==> config.mk <==
export PLATFORM = ihp-sg13g2
export DESIGN_NAME = instr_fetch_unit
export DESIGN_NICKNAME = d
export VERILOG_FILES = /design/src/rtl/instr_fetch_unit.sv
export SDC_FILE = /design/constraint.sdc
export NUM_CORES = 1
export LEC_CHECK = 0
export BUFFER_PORTS_ARGS = -buffer_cell sg13g2_buf_2
export CAP_MARGIN = 30
export CORE_UTILIZATION = 37
export CTS_CLUSTER_SIZE = 6
export DETAILED_ROUTE_END_ITERATION = 7
export GPL_TIMING_DRIVEN = 0
export MAX_ROUTING_LAYER = Metal4
export SETUP_SLACK_MARGIN = 0.15
export SLEW_MARGIN = 0
export SYNTH_ARGS = -nofsm -noshare
export SYNTH_HDL_FRONTEND = slang
export SYNTH_SLANG_ARGS = --single-unit
==> constraint.sdc <==
create_clock -name clk -period 1.5 [get_ports clk]
set_clock_uncertainty 0.05 [all_clocks]
set_input_delay 0.075 -clock clk [delete_from_list [all_inputs] [get_ports clk]]
set_output_delay 0.075 -clock clk [all_outputs]
set_load 0.02 [all_outputs]
==> src/rtl/instr_fetch_unit.sv <==
// MIPS fetch stage with IF/ID register: PC, imem req/ack handshake, one-entry
// stall buffer, flush/redirect, and field slicing of the registered instruction.
module instr_fetch_unit #(
    parameter logic [31:0] RESET_PC = 32'h0000_0000
) (
    input  logic        clk,
    input  logic        rst,
    output logic        imem_req,
    output logic [31:0] imem_addr,
    input  logic        imem_ack,
    input  logic [31:0] imem_rdata,
    input  logic        stall,
    input  logic        flush,
    input  logic [31:0] redirect_pc,
    output logic        id_valid,
    output logic [31:0] id_instr,
    output logic [31:0] id_pc4,
    output logic [5:0]  id_opcode,
    output logic [4:0]  id_rs,
    output logic [4:0]  id_rt,
    output logic [4:0]  id_rd,
    output logic [4:0]  id_shamt,
    output logic [5:0]  id_funct,
    output logic [15:0] id_imm16
);

    localparam logic [1:0] IDLE  = 2'd0;
    localparam logic [1:0] FETCH = 2'd1;
    localparam logic [1:0] HOLD  = 2'd2;

    logic [1:0]  state;
    logic [31:0] pc;
    logic [31:0] pc4;
    logic        buf_valid;
    logic [31:0] buf_instr;
    logic [31:0] buf_pc4;
    logic        accept;

    assign pc4       = pc + 32'd4;
    // Acks outside FETCH (IDLE, HOLD, reset) are ignored.
    assign accept    = (state == FETCH) && imem_ack;
    assign imem_req  = rst && (state == FETCH);
    assign imem_addr = pc;

    always_ff @(posedge clk) begin
        if (!rst) begin
            state     <= IDLE;
            pc        <= RESET_PC;
            buf_valid <= 1'b0;
        end else if (flush) begin
            state     <= FETCH;
            pc        <= redirect_pc;
            buf_valid <= 1'b0;
        end else begin
            case (state)
                IDLE: state <= FETCH;
                FETCH: begin
                    if (imem_ack) begin
                        pc <= pc4;
                        if (stall) begin
                            buf_valid <= 1'b1;
                            state     <= HOLD;
                        end
                    end
                end
                HOLD: begin
                    if (!stall) begin
                        buf_valid <= 1'b0;
                        state     <= FETCH;
                    end
                end
                default: state <= IDLE;
            endcase
        end
    end

    always_ff @(posedge clk) begin
        if (rst && !flush && accept && stall) begin
            buf_instr <= imem_rdata;
            buf_pc4   <= pc4;
        end
    end

    // IF/ID register: stall freezes it, a non-delivering cycle inserts a bubble.
    always_ff @(posedge clk) begin
        if (!rst) begin
            id_valid <= 1'b0;
            id_instr <= 32'd0;
            id_pc4   <= 32'd0;
        end else if (flush) begin
            id_valid <= 1'b0;
        end else if (!stall) begin
            if (accept) begin
                id_valid <= 1'b1;
                id_instr <= imem_rdata;
                id_pc4   <= pc4;
            end else if ((state == HOLD) && buf_valid) begin
                id_valid <= 1'b1;
                id_instr <= buf_instr;
                id_pc4   <= buf_pc4;
            end else begin
                id_valid <= 1'b0;
            end
        end
    end

    assign id_opcode = id_instr[31:26];
    assign id_rs     = id_instr[25:21];
    assign id_rt     = id_instr[20:16];
    assign id_rd     = id_instr[15:11];
    assign id_shamt  = id_instr[10:6];
    assign id_funct  = id_instr[5:0];
    assign id_imm16  = id_instr[15:0];

endmodule

### After elaboration in Yosys (flattened, before gate mapping)

Cells that the tools add are included.

| cells by class | value |
|---|---|
| add/sub/neg operators | 1 |
| equal/unequal tests | 8 |
| mux-type cells | 18 |
| bitwise logic cells | 3 |
| reductions and logical operators | 18 |

Operators with widths:

| operator | count |
|---|---|
| two-way mux 32 bit | 7 |
| adder 32 x 3 -> 32 bit, second input constant | 1 |
| != test 3 bit, second input constant | 3 |
| AND reduction 3 bit | 3 |
| nonzero test 2 bit | 4 |
| logical AND 1 bit | 6 |
| two-way mux 1 bit | 6 |
| two-way mux 2 bit | 3 |
| != test 2 bit, second input constant | 3 |
| case mux 2 bit (3 select lines) | 1 |
| AND reduction 4 bit | 1 |
| inverter 1 bit | 3 |
| equality test 2 x 1 -> 1 bit, second input constant | 1 |
| equality test 2 bit, second input constant | 1 |
| zero test 2 bit | 1 |
| case mux 1 bit (2 select lines) | 1 |
| AND reduction 2 bit | 1 |
| OR reduction 2 bit | 1 |
| zero test 1 bit | 1 |

| storage, ports and cells | value |
|---|---|
| bits in registers | 164 |
| input port bits | 69 |
| output and inout port bits | 146 |
| word-level logic and storage cells | 57 |

### Depth between registers and ports, before layout

Gate-level depths: netlist (run 1).

| depth | value |
|---|---|
| word-level depth | 4 |
| depth in mapped cells | 9 |

### Worst setup path after synthesis (run 1)

Ideal clock, no wire load.

| timing path | value |
|---|---|
| path type | register -> register |
| start point | register pc[10] (netlist: imem_addr[10]) |
| end point | register pc[30] (netlist: imem_addr[30]) |
| setup time | 118 ps |
| data arrival time | 1229 ps |
| slack | 103 ps |
| stages on the path, launching flop included | 10 |
| buffers on the path | 4 |
| period minus slack after synthesis | 1397 ps |
| path through | dfrbpq_1 -> buf_8 -> and4_1 -> buf_8 -> and2_1 -> buf_4 -> nand4_1 -> buf_4 -> or4_1 -> and4_1 |

| between the ends | value |
|---|---|
| word-level cells in the longest chain between the ends | 4 |

RTL lines:

| item | line | RTL |
|---|---|---|
| from (decl) | 32 | `logic [31:0] pc;` |
| from (signal assigned) | 52 | `pc <= redirect_pc;` |
| from (signal assigned) | 59 | `pc <= pc4;` |
| adder 32 x 3 -> 32 bit | 39 | `assign pc4 = pc + 32'd4;` |
| two-way mux 32 bit | 58 | `if (imem_ack) begin` |
| two-way mux 32 bit | 55 | `case (state)` |
| two-way mux 32 bit | 50 | `end else if (flush) begin` |

Every way passes these cells. The select of a mux whose other input is x is not followed.
A chain may end at the register's enable or synchronous reset.

### Worst setup path after layout (run 1)

| timing path | value |
|---|---|
| start point | register pc[2] (netlist: imem_addr[2]) |
| end point | register buf_pc4[17] |

| between the ends | value |
|---|---|
| word-level cells in the longest chain between the ends | 1 |

RTL lines:

| item | line | RTL |
|---|---|---|
| adder 32 x 3 -> 32 bit | 39 |  |
| to (signal assigned) | 80 | `buf_pc4 <= pc4;` |
| to (decl) | 36 | `logic [31:0] buf_pc4;` |

Every way passes these cells.

==> out/metrics.cfg, run 1 <==
[run_status]
status=finished with violations
violations=max-fanout violations, negative setup slack

[min_path]
hold_depth=4
hold_end=state[1]
hp-class=in -> reg
hold_start=flush

[job]
cap_violations=0

[timing]
grt_setup_unrepaired=yes
max_slew_margin_pct=88.0
fanout_violations=1
max_freq_ghz=0.644
setup_viol=17
finalWorstSetupSlack_ns=-0.0516
slew_viol_final=0
fin_crit_ns=1.55
hold-worst-slack_ns=0.00598
fin_crit_sh_pct=103
finalHoldViolations=0
tightest_slew_ns=0.302

[pwr]
p_clk_share_pct=37.1
power_switching_mw=2.28
p_total_mw=12.7
power_density_nw_per_um2=529
pwr-share-comb_pct=10.4
p_int_mw=10.4
power.leakage_nw=1350
p_seq_share_pct=52.5
ir_worst_vdd_v=0.0213
swShare_pct=18.0

[yosys]
synth_top_cell_area_share_pct=50.1
synth_cells=943
yosys-top-cells-area=dfrbpq_1, mux2_1, o21ai_1
seq_area_frac_synth_pct=50.1
syn_area_sq_um=16000
ys_types=32
synth-seq-cells=164
yosysWarnings=1
synth_top_area_cell=dfrbpq_1
syn_area_per_cell_sq_um=17.0

[place]
dp_hpwl_um=32100
io_buffers=211
gp_congestion=0.659

[route]
antenna_left=0
wl_per_cell_um=27.4
vias=8398
first_pass_iters=4
vias_per_cell=5.37
route.detailed.drc=0
drt_iter0_drc=370
wl_um=42800

[setup_path]
critPathBufInv=7
slowest_delay_ns=0.19
cp-start-kind=flop
rr_worst_depth=12
path_cells=buf_8, buf_8, buf_8, buf_16, and4_1, buf_8, and4_1, buf_8, nand4_1, xor2_1, buf_2, o21ai_1
r2r_end=buf_pc4[17]
setup.worst_path.end_class=flop
path_max_fanout=6
crit_type=reg -> reg
cpLargestDelayFamily=buffers and inverters
critPathRequiredTime_ns=1.68
arrival_ns=1.73
critPathMostFrequentCell=buf_8
crit_slowest_cell=dfrbpq_2
r2r-start=imem_addr[2]
r2r_slack_ns=-0.05

[clocking]
clkTransAtPathRegs_ns=0.03
cts_tree=built
htreeDepth=5
clock_latency_ns=0.37
root_buffer=buf_8
clk_path_buf_depth=3
numCtsBuffers=49
clock-sinks=164

[floorplan]
dieArea_sq_um=59100
dieWidth_um=243
ios=215
coreArea_sq_um=42400
row_count=54
start_util_pct=37.8
fp.dieH_um=243
nWellTaps=0

[layout]
num_antenna_cells=0
fillers=2277
drive_gt1_share_pct=28.4
area_growth_pct=49.3
fin_util_pct=56.4
fin_nets=1630

[grt]
grt_max_degree=17
grt_pass1_vias=8679
grt_pass1_wl_um=62800
grtUsageTotal_pct=12.9
grt_remaining_overflow=0
antenna_found_initial=0

==> synthesized netlist by cell type <==
| cell | n |
|---|---|
| a21o_1 | 17 |
| a21oi_1 | 45 |
| a22oi_1 | 1 |
| and2_1 | 22 |
| and3_1 | 3 |
| and3_2 | 1 |
| and4_1 | 8 |
| buf_1 | 87 |
| buf_2 | 30 |
| buf_4 | 15 |
| buf_8 | 11 |
| dfrbpq_1 | 164 |
| inv_1 | 14 |
| mux2_1 | 72 |
| nand2_1 | 82 |
| nand2_2 | 1 |
| nand2b_1 | 6 |
| nand3_1 | 43 |
| nand3b_1 | 2 |
| nand4_1 | 28 |
| nor2_1 | 88 |
| nor2b_1 | 3 |
| nor3_1 | 44 |
| nor3_2 | 2 |
| nor4_1 | 7 |
| nor4_2 | 4 |
| o21ai_1 | 83 |
| or2_1 | 5 |
| or4_1 | 4 |
| tiehi | 1 |
| xnor2_1 | 24 |
| xor2_1 | 26 |
==> worst max path at each step <==
stage,start,to,slack [ns],cells past startpoint
CTS,imem_addr[2],imem_addr[25],-0.03,12
floorplan,imem_addr[10],imem_addr[30],0.15,9
finish,imem_addr[2],buf_pc4[17],-0.05,12
global route,imem_addr[2],id_pc4[17],-0.14,12
detailed placement,state[1],id_pc4[6],-0.47,11
global placement,state[1],buf_instr[30],0.01,7
==> worst reg2reg max path: stages (launching register included) <==
cell      delay [ns]
dfrbpq_2        0.19
buf_8           0.07
buf_8           0.06
buf_8           0.06
buf_16          0.06
and4_1          0.15
buf_8           0.09
and4_1          0.16
buf_8           0.09
nand4_1         0.10
xor2_1          0.12
buf_2           0.11
o21ai_1         0.09
==> final cells by class <==
| type | instances | area (sq um) | share of cell area, % |
|---|---|---|---|
| plain buffers | 143 | 1560 | 6.53 |
| clock buffers | 51 | 1520 | 6.35 |
| clock inverters | 4 | 21.8 | 0.0910 |
| inverters | 14 | 76.2 | 0.318 |
| multi-input cells | 621 | 6760 | 28.3 |
| flip-flops and latches | 164 | 8060 | 33.7 |
| tie cells | 164 | 1190 | 4.97 |
| repair buffers | 404 | 4730 | 19.8 |
==> stage by stage <==
step           TNS [ns]  instances  cell area, sq um  worst slack (ns)
5_1_grt           -4.32       1565             23900            -0.137
3_3_place_gp          0       1317             19100            0.0128
3_5_place_dp     -27.46       1377             19600            -0.469
6_report         -0.401       1565             23900           -0.0516
2_1_floorplan         0       1106             17200             0.151
4_1_cts         -0.0680       1543             23300           -0.0306
==> power groups by stage <==
stage	clock network (mW)	registers (mW)	logic (mW)
2_1_floorplan	0	6.70	0.672
4_1_cts	4.73	6.65	1.27
6_report	4.69	6.65	1.31
3_5_place_dp	0	6.69	1.08
5_1_grt	4.94	6.68	1.43
3_3_place_gp	0	6.68	1.03
==> cell families after synthesis <==
family / Yosys count / share of synthesized area (%)
multiplexers: 72 / 8.15
AND/OR/NAND/NOR: 353 / 19.4
other: 1 / 0.0453
XOR/XNOR: 50 / 4.53
buffers and inverters: 157 / 9.09
flip-flops: 164 / 50.1
AO/OA/AOI/OAI: 146 / 8.66
==> sequential cells by signal, summed over array words and instances (netlist names) <==
name	cells
buf_instr	32
buf_pc4	32
buf_valid	1
id_instr	32
id_pc4	32
id_valid	1
imem_addr	32
state	2
==> what timing repair did <==
action,CTS,global route
gates cloned,0,0
hold endpoints to repair,100,0
endpoints found under the setup margin,149,126
hold buffers,67,0
setup buffers,44,22
pin swaps,52,79
resized for setup,135,59
==> cells in the final DEF (no fill, tap or decap), drive strengths merged <==
cell type,instances
and4,8
nand4,28
and2,22
or2,5
nand3,43
a22oi,1
a21oi,45
o21ai,83
dlygate4sd3,67
nand2,83
xor2,26
tiehi,164
buf,531
nor2b,3
xnor2,24
and3,4
nand3b,2
inv,18
nor3,46
nand2b,6
mux2,72
nor2,88
or4,4
nor4,11
dfrbpq,164
a21o,17
==> metal layers <==
metal	wire, um	track usage [%]	part of all wire [%]
Metal5	0	-	0
Metal2	22300	22.8	52
Metal3	19100	15.2	45
Metal4	1430	0.111	3.3
(Power assumes the default switching activity.)
==> run 2: changes to the inputs <==
Settings changed: HOLD_SLACK_MARGIN set to 0.05.
==> run 2 against run 1 <==
Effect of this change: largest power group unchanged; routed wire length increased by 1.3%; first-iteration DRC count rose by 19%; the run still ends with max-fanout violations, negative setup slack unresolved; die area did not move; critical path type unchanged; critical endpoint is now buf_pc4[20]; global-route usage about the same.
==> out/metrics.cfg, run 2 (synthesis gave the netlist of run 1 again) <==
[floorplan]
start_util_pct=37.8  ; unchanged
nWellTaps=0  ; unchanged
ios=215  ; unchanged
dieArea_sq_um=59100  ; unchanged
row_count=54  ; unchanged
coreArea_sq_um=42400  ; unchanged
dieWidth_um=243  ; unchanged
fp.dieH_um=243  ; unchanged

[layout]
final_cell_mix=buf_2, tiehi, dfrbpq_1
num_antenna_cells=0  ; unchanged
drive_gt1_share_pct=28.3  ; -0.11 points
fin_nets=1636  ; +0.37%
area_growth_pct=49.9
final_common_cell=buf_2

[setup_path]
path_max_fanout=7  ; +1
cp-start-kind=flop
arrival_ns=1.79  ; +0.06 ns
crit_type=reg -> reg
critPathRequiredTime_ns=1.69  ; about the same
setup.worst_path.end_class=flop

[run_status]
status=finished with violations
violations=max-fanout violations, negative setup slack

[timing]
hold-worst-slack_ns=0.105  ; +0.0994 ns
fanout_violations=1  ; unchanged
tightest_slew_ns=0.282  ; -0.0195 ns
finalWorstSetupSlack_ns=-0.101  ; -0.0492 ns
grt_setup_unrepaired=yes
setup_viol=37  ; +20
fin_crit_ns=1.60  ; +0.0492 ns
fin_crit_sh_pct=107  ; +3.3 points
finalHoldViolations=0  ; unchanged
setup_tns_ns=-1.32  ; -0.916 ns
slew_viol_final=0  ; unchanged
max_freq_ghz=0.625  ; -3.1%
max_slew_margin_pct=88.8  ; +0.78 points

[place]
io_buffers=211  ; unchanged
gp_congestion=0.659  ; unchanged
dp_hpwl_um=32100  ; unchanged

[grt]
grt_remaining_overflow=0  ; unchanged
grtUsageTotal_pct=13.0  ; +0.034 points
grt_pass1_wl_um=63000  ; +0.25%
antenna_found_initial=0  ; unchanged
grt_max_degree=17  ; unchanged
grt_pass1_vias=8704  ; +0.29%

[clocking]
clock-sinks=164  ; unchanged
numCtsBuffers=49  ; unchanged
clock_latency_ns=0.37  ; about the same
clk_path_buf_depth=3  ; unchanged
htreeDepth=5  ; unchanged
clkTransAtPathRegs_ns=0.03  ; about the same
cts_tree=built
root_buffer=buf_8

[pwr]
p_total_mw=12.7  ; +0.15%
power.leakage_nw=1350  ; -0.19%
ir_worst_vdd_v=0.0222  ; +4.6%
power_density_nw_per_um2=527  ; -0.28%

[route]
wl_per_cell_um=27.6  ; +0.94%
wl_um=43400  ; +1.3%
first_pass_iters=4  ; unchanged
drt_iter0_drc=442  ; +19%
antenna_left=0  ; unchanged
route.detailed.drc=0  ; unchanged
vias_per_cell=5.40  ; +0.54%
vias=8476  ; +0.93%

[job]
cap_violations=0  ; unchanged

[min_path]
hp-class=in -> reg

-- run 2: cell types whose count changed in the layout (fill, tap and decap cells not counted), moves of 2 or more --
cell	before	now
buf_2	257	255
buf_4	24	26
buf_8	78	80
dlygate4sd3_1	67	73
-- run 2: worst paths after layout --
path | cells past startpoint | slack (ns) | end | start
worst max-delay path | 12 | -0.10 | buf_pc4[20] | imem_addr[2]
worst min-delay path | 3 | 0.11 | imem_addr[25] | flush
worst max register to register | 12 | -0.10 | buf_pc4[20] | imem_addr[2]
worst min register to register | 2 | 0.23 | buf_pc4[5] | buf_pc4[5]
-- run 2: cell type report --
| class | count | area (sq um) |
|---|---|---|
| clock buffers | 51 | 1520 |
| plain buffers | 143 | 1560 |
| flip-flops and latches | 164 | 8060 |
| inverters | 14 | 76.2 |
| repair buffers | 410 | 4840 |
| fillers | 2266 | 18400 |
| multi-input cells | 621 | 6760 |
| clock inverters | 4 | 21.8 |
| tie cells | 164 | 1190 |
-- run 2: routing by layer --
layer / track usage, % / wire [um] / share of wire (%) / up-vias
Metal5: - / 0 / 0 / -
Metal4: 0.111 / 1730 / 4.0 / 0
Metal3: 15.2 / 19300 / 44 / 257
Metal2: 22.9 / 22400 / 52 / 3840
Metal1: - / - / - / 4379
-- run 2: metrics by stage --
stage | instances | cell area [sq um] | utilization, % | setup slack (ns)
4_1_cts | 1548 | 23400 | 55.2 | -0.0306
6_report | 1571 | 24000 | 56.6 | -0.101
2_1_floorplan | 1106 | 17200 | - | 0.151
3_3_place_gp | 1317 | 19100 | 45.1 | 0.0128
3_5_place_dp | 1377 | 19600 | 46.1 | -0.469
5_1_grt | 1571 | 24000 | 56.6 | -0.181
-- run 2: worst max-delay path, stage by stage, from the launching register on --
cell and delay (ns):
dfrbpq_2 0.19, buf_8 0.07, nand4_1 0.14, buf_4 0.12, buf_8 0.08, nor3_2 0.12, buf_2 0.11, buf_8 0.08
buf_16 0.07, nand4_1 0.11, xor2_1 0.13, buf_2 0.11, o21ai_1 0.08
-- run 2: repair_timing --
| action | in CTS | in global routing |
|---|---|---|
| hold endpoints to repair | 104 | 1 |
| setup endpoints to repair | 149 | 127 |
| resized for setup | 135 | 63 |
| pin swaps | 52 | 78 |
| gates cloned | 0 | 0 |
| hold buffers | 72 | 2 |
| setup buffers | 44 | 22 |
-- run 2: where the power goes --
part | switching (mW) | internal, mW | total, mW
logic | 0.621 | 0.704 | 1.33
registers | 0.159 | 6.49 | 6.65
clock network | 1.51 | 3.19 | 4.70
total | 2.29 | 10.4 | 12.7
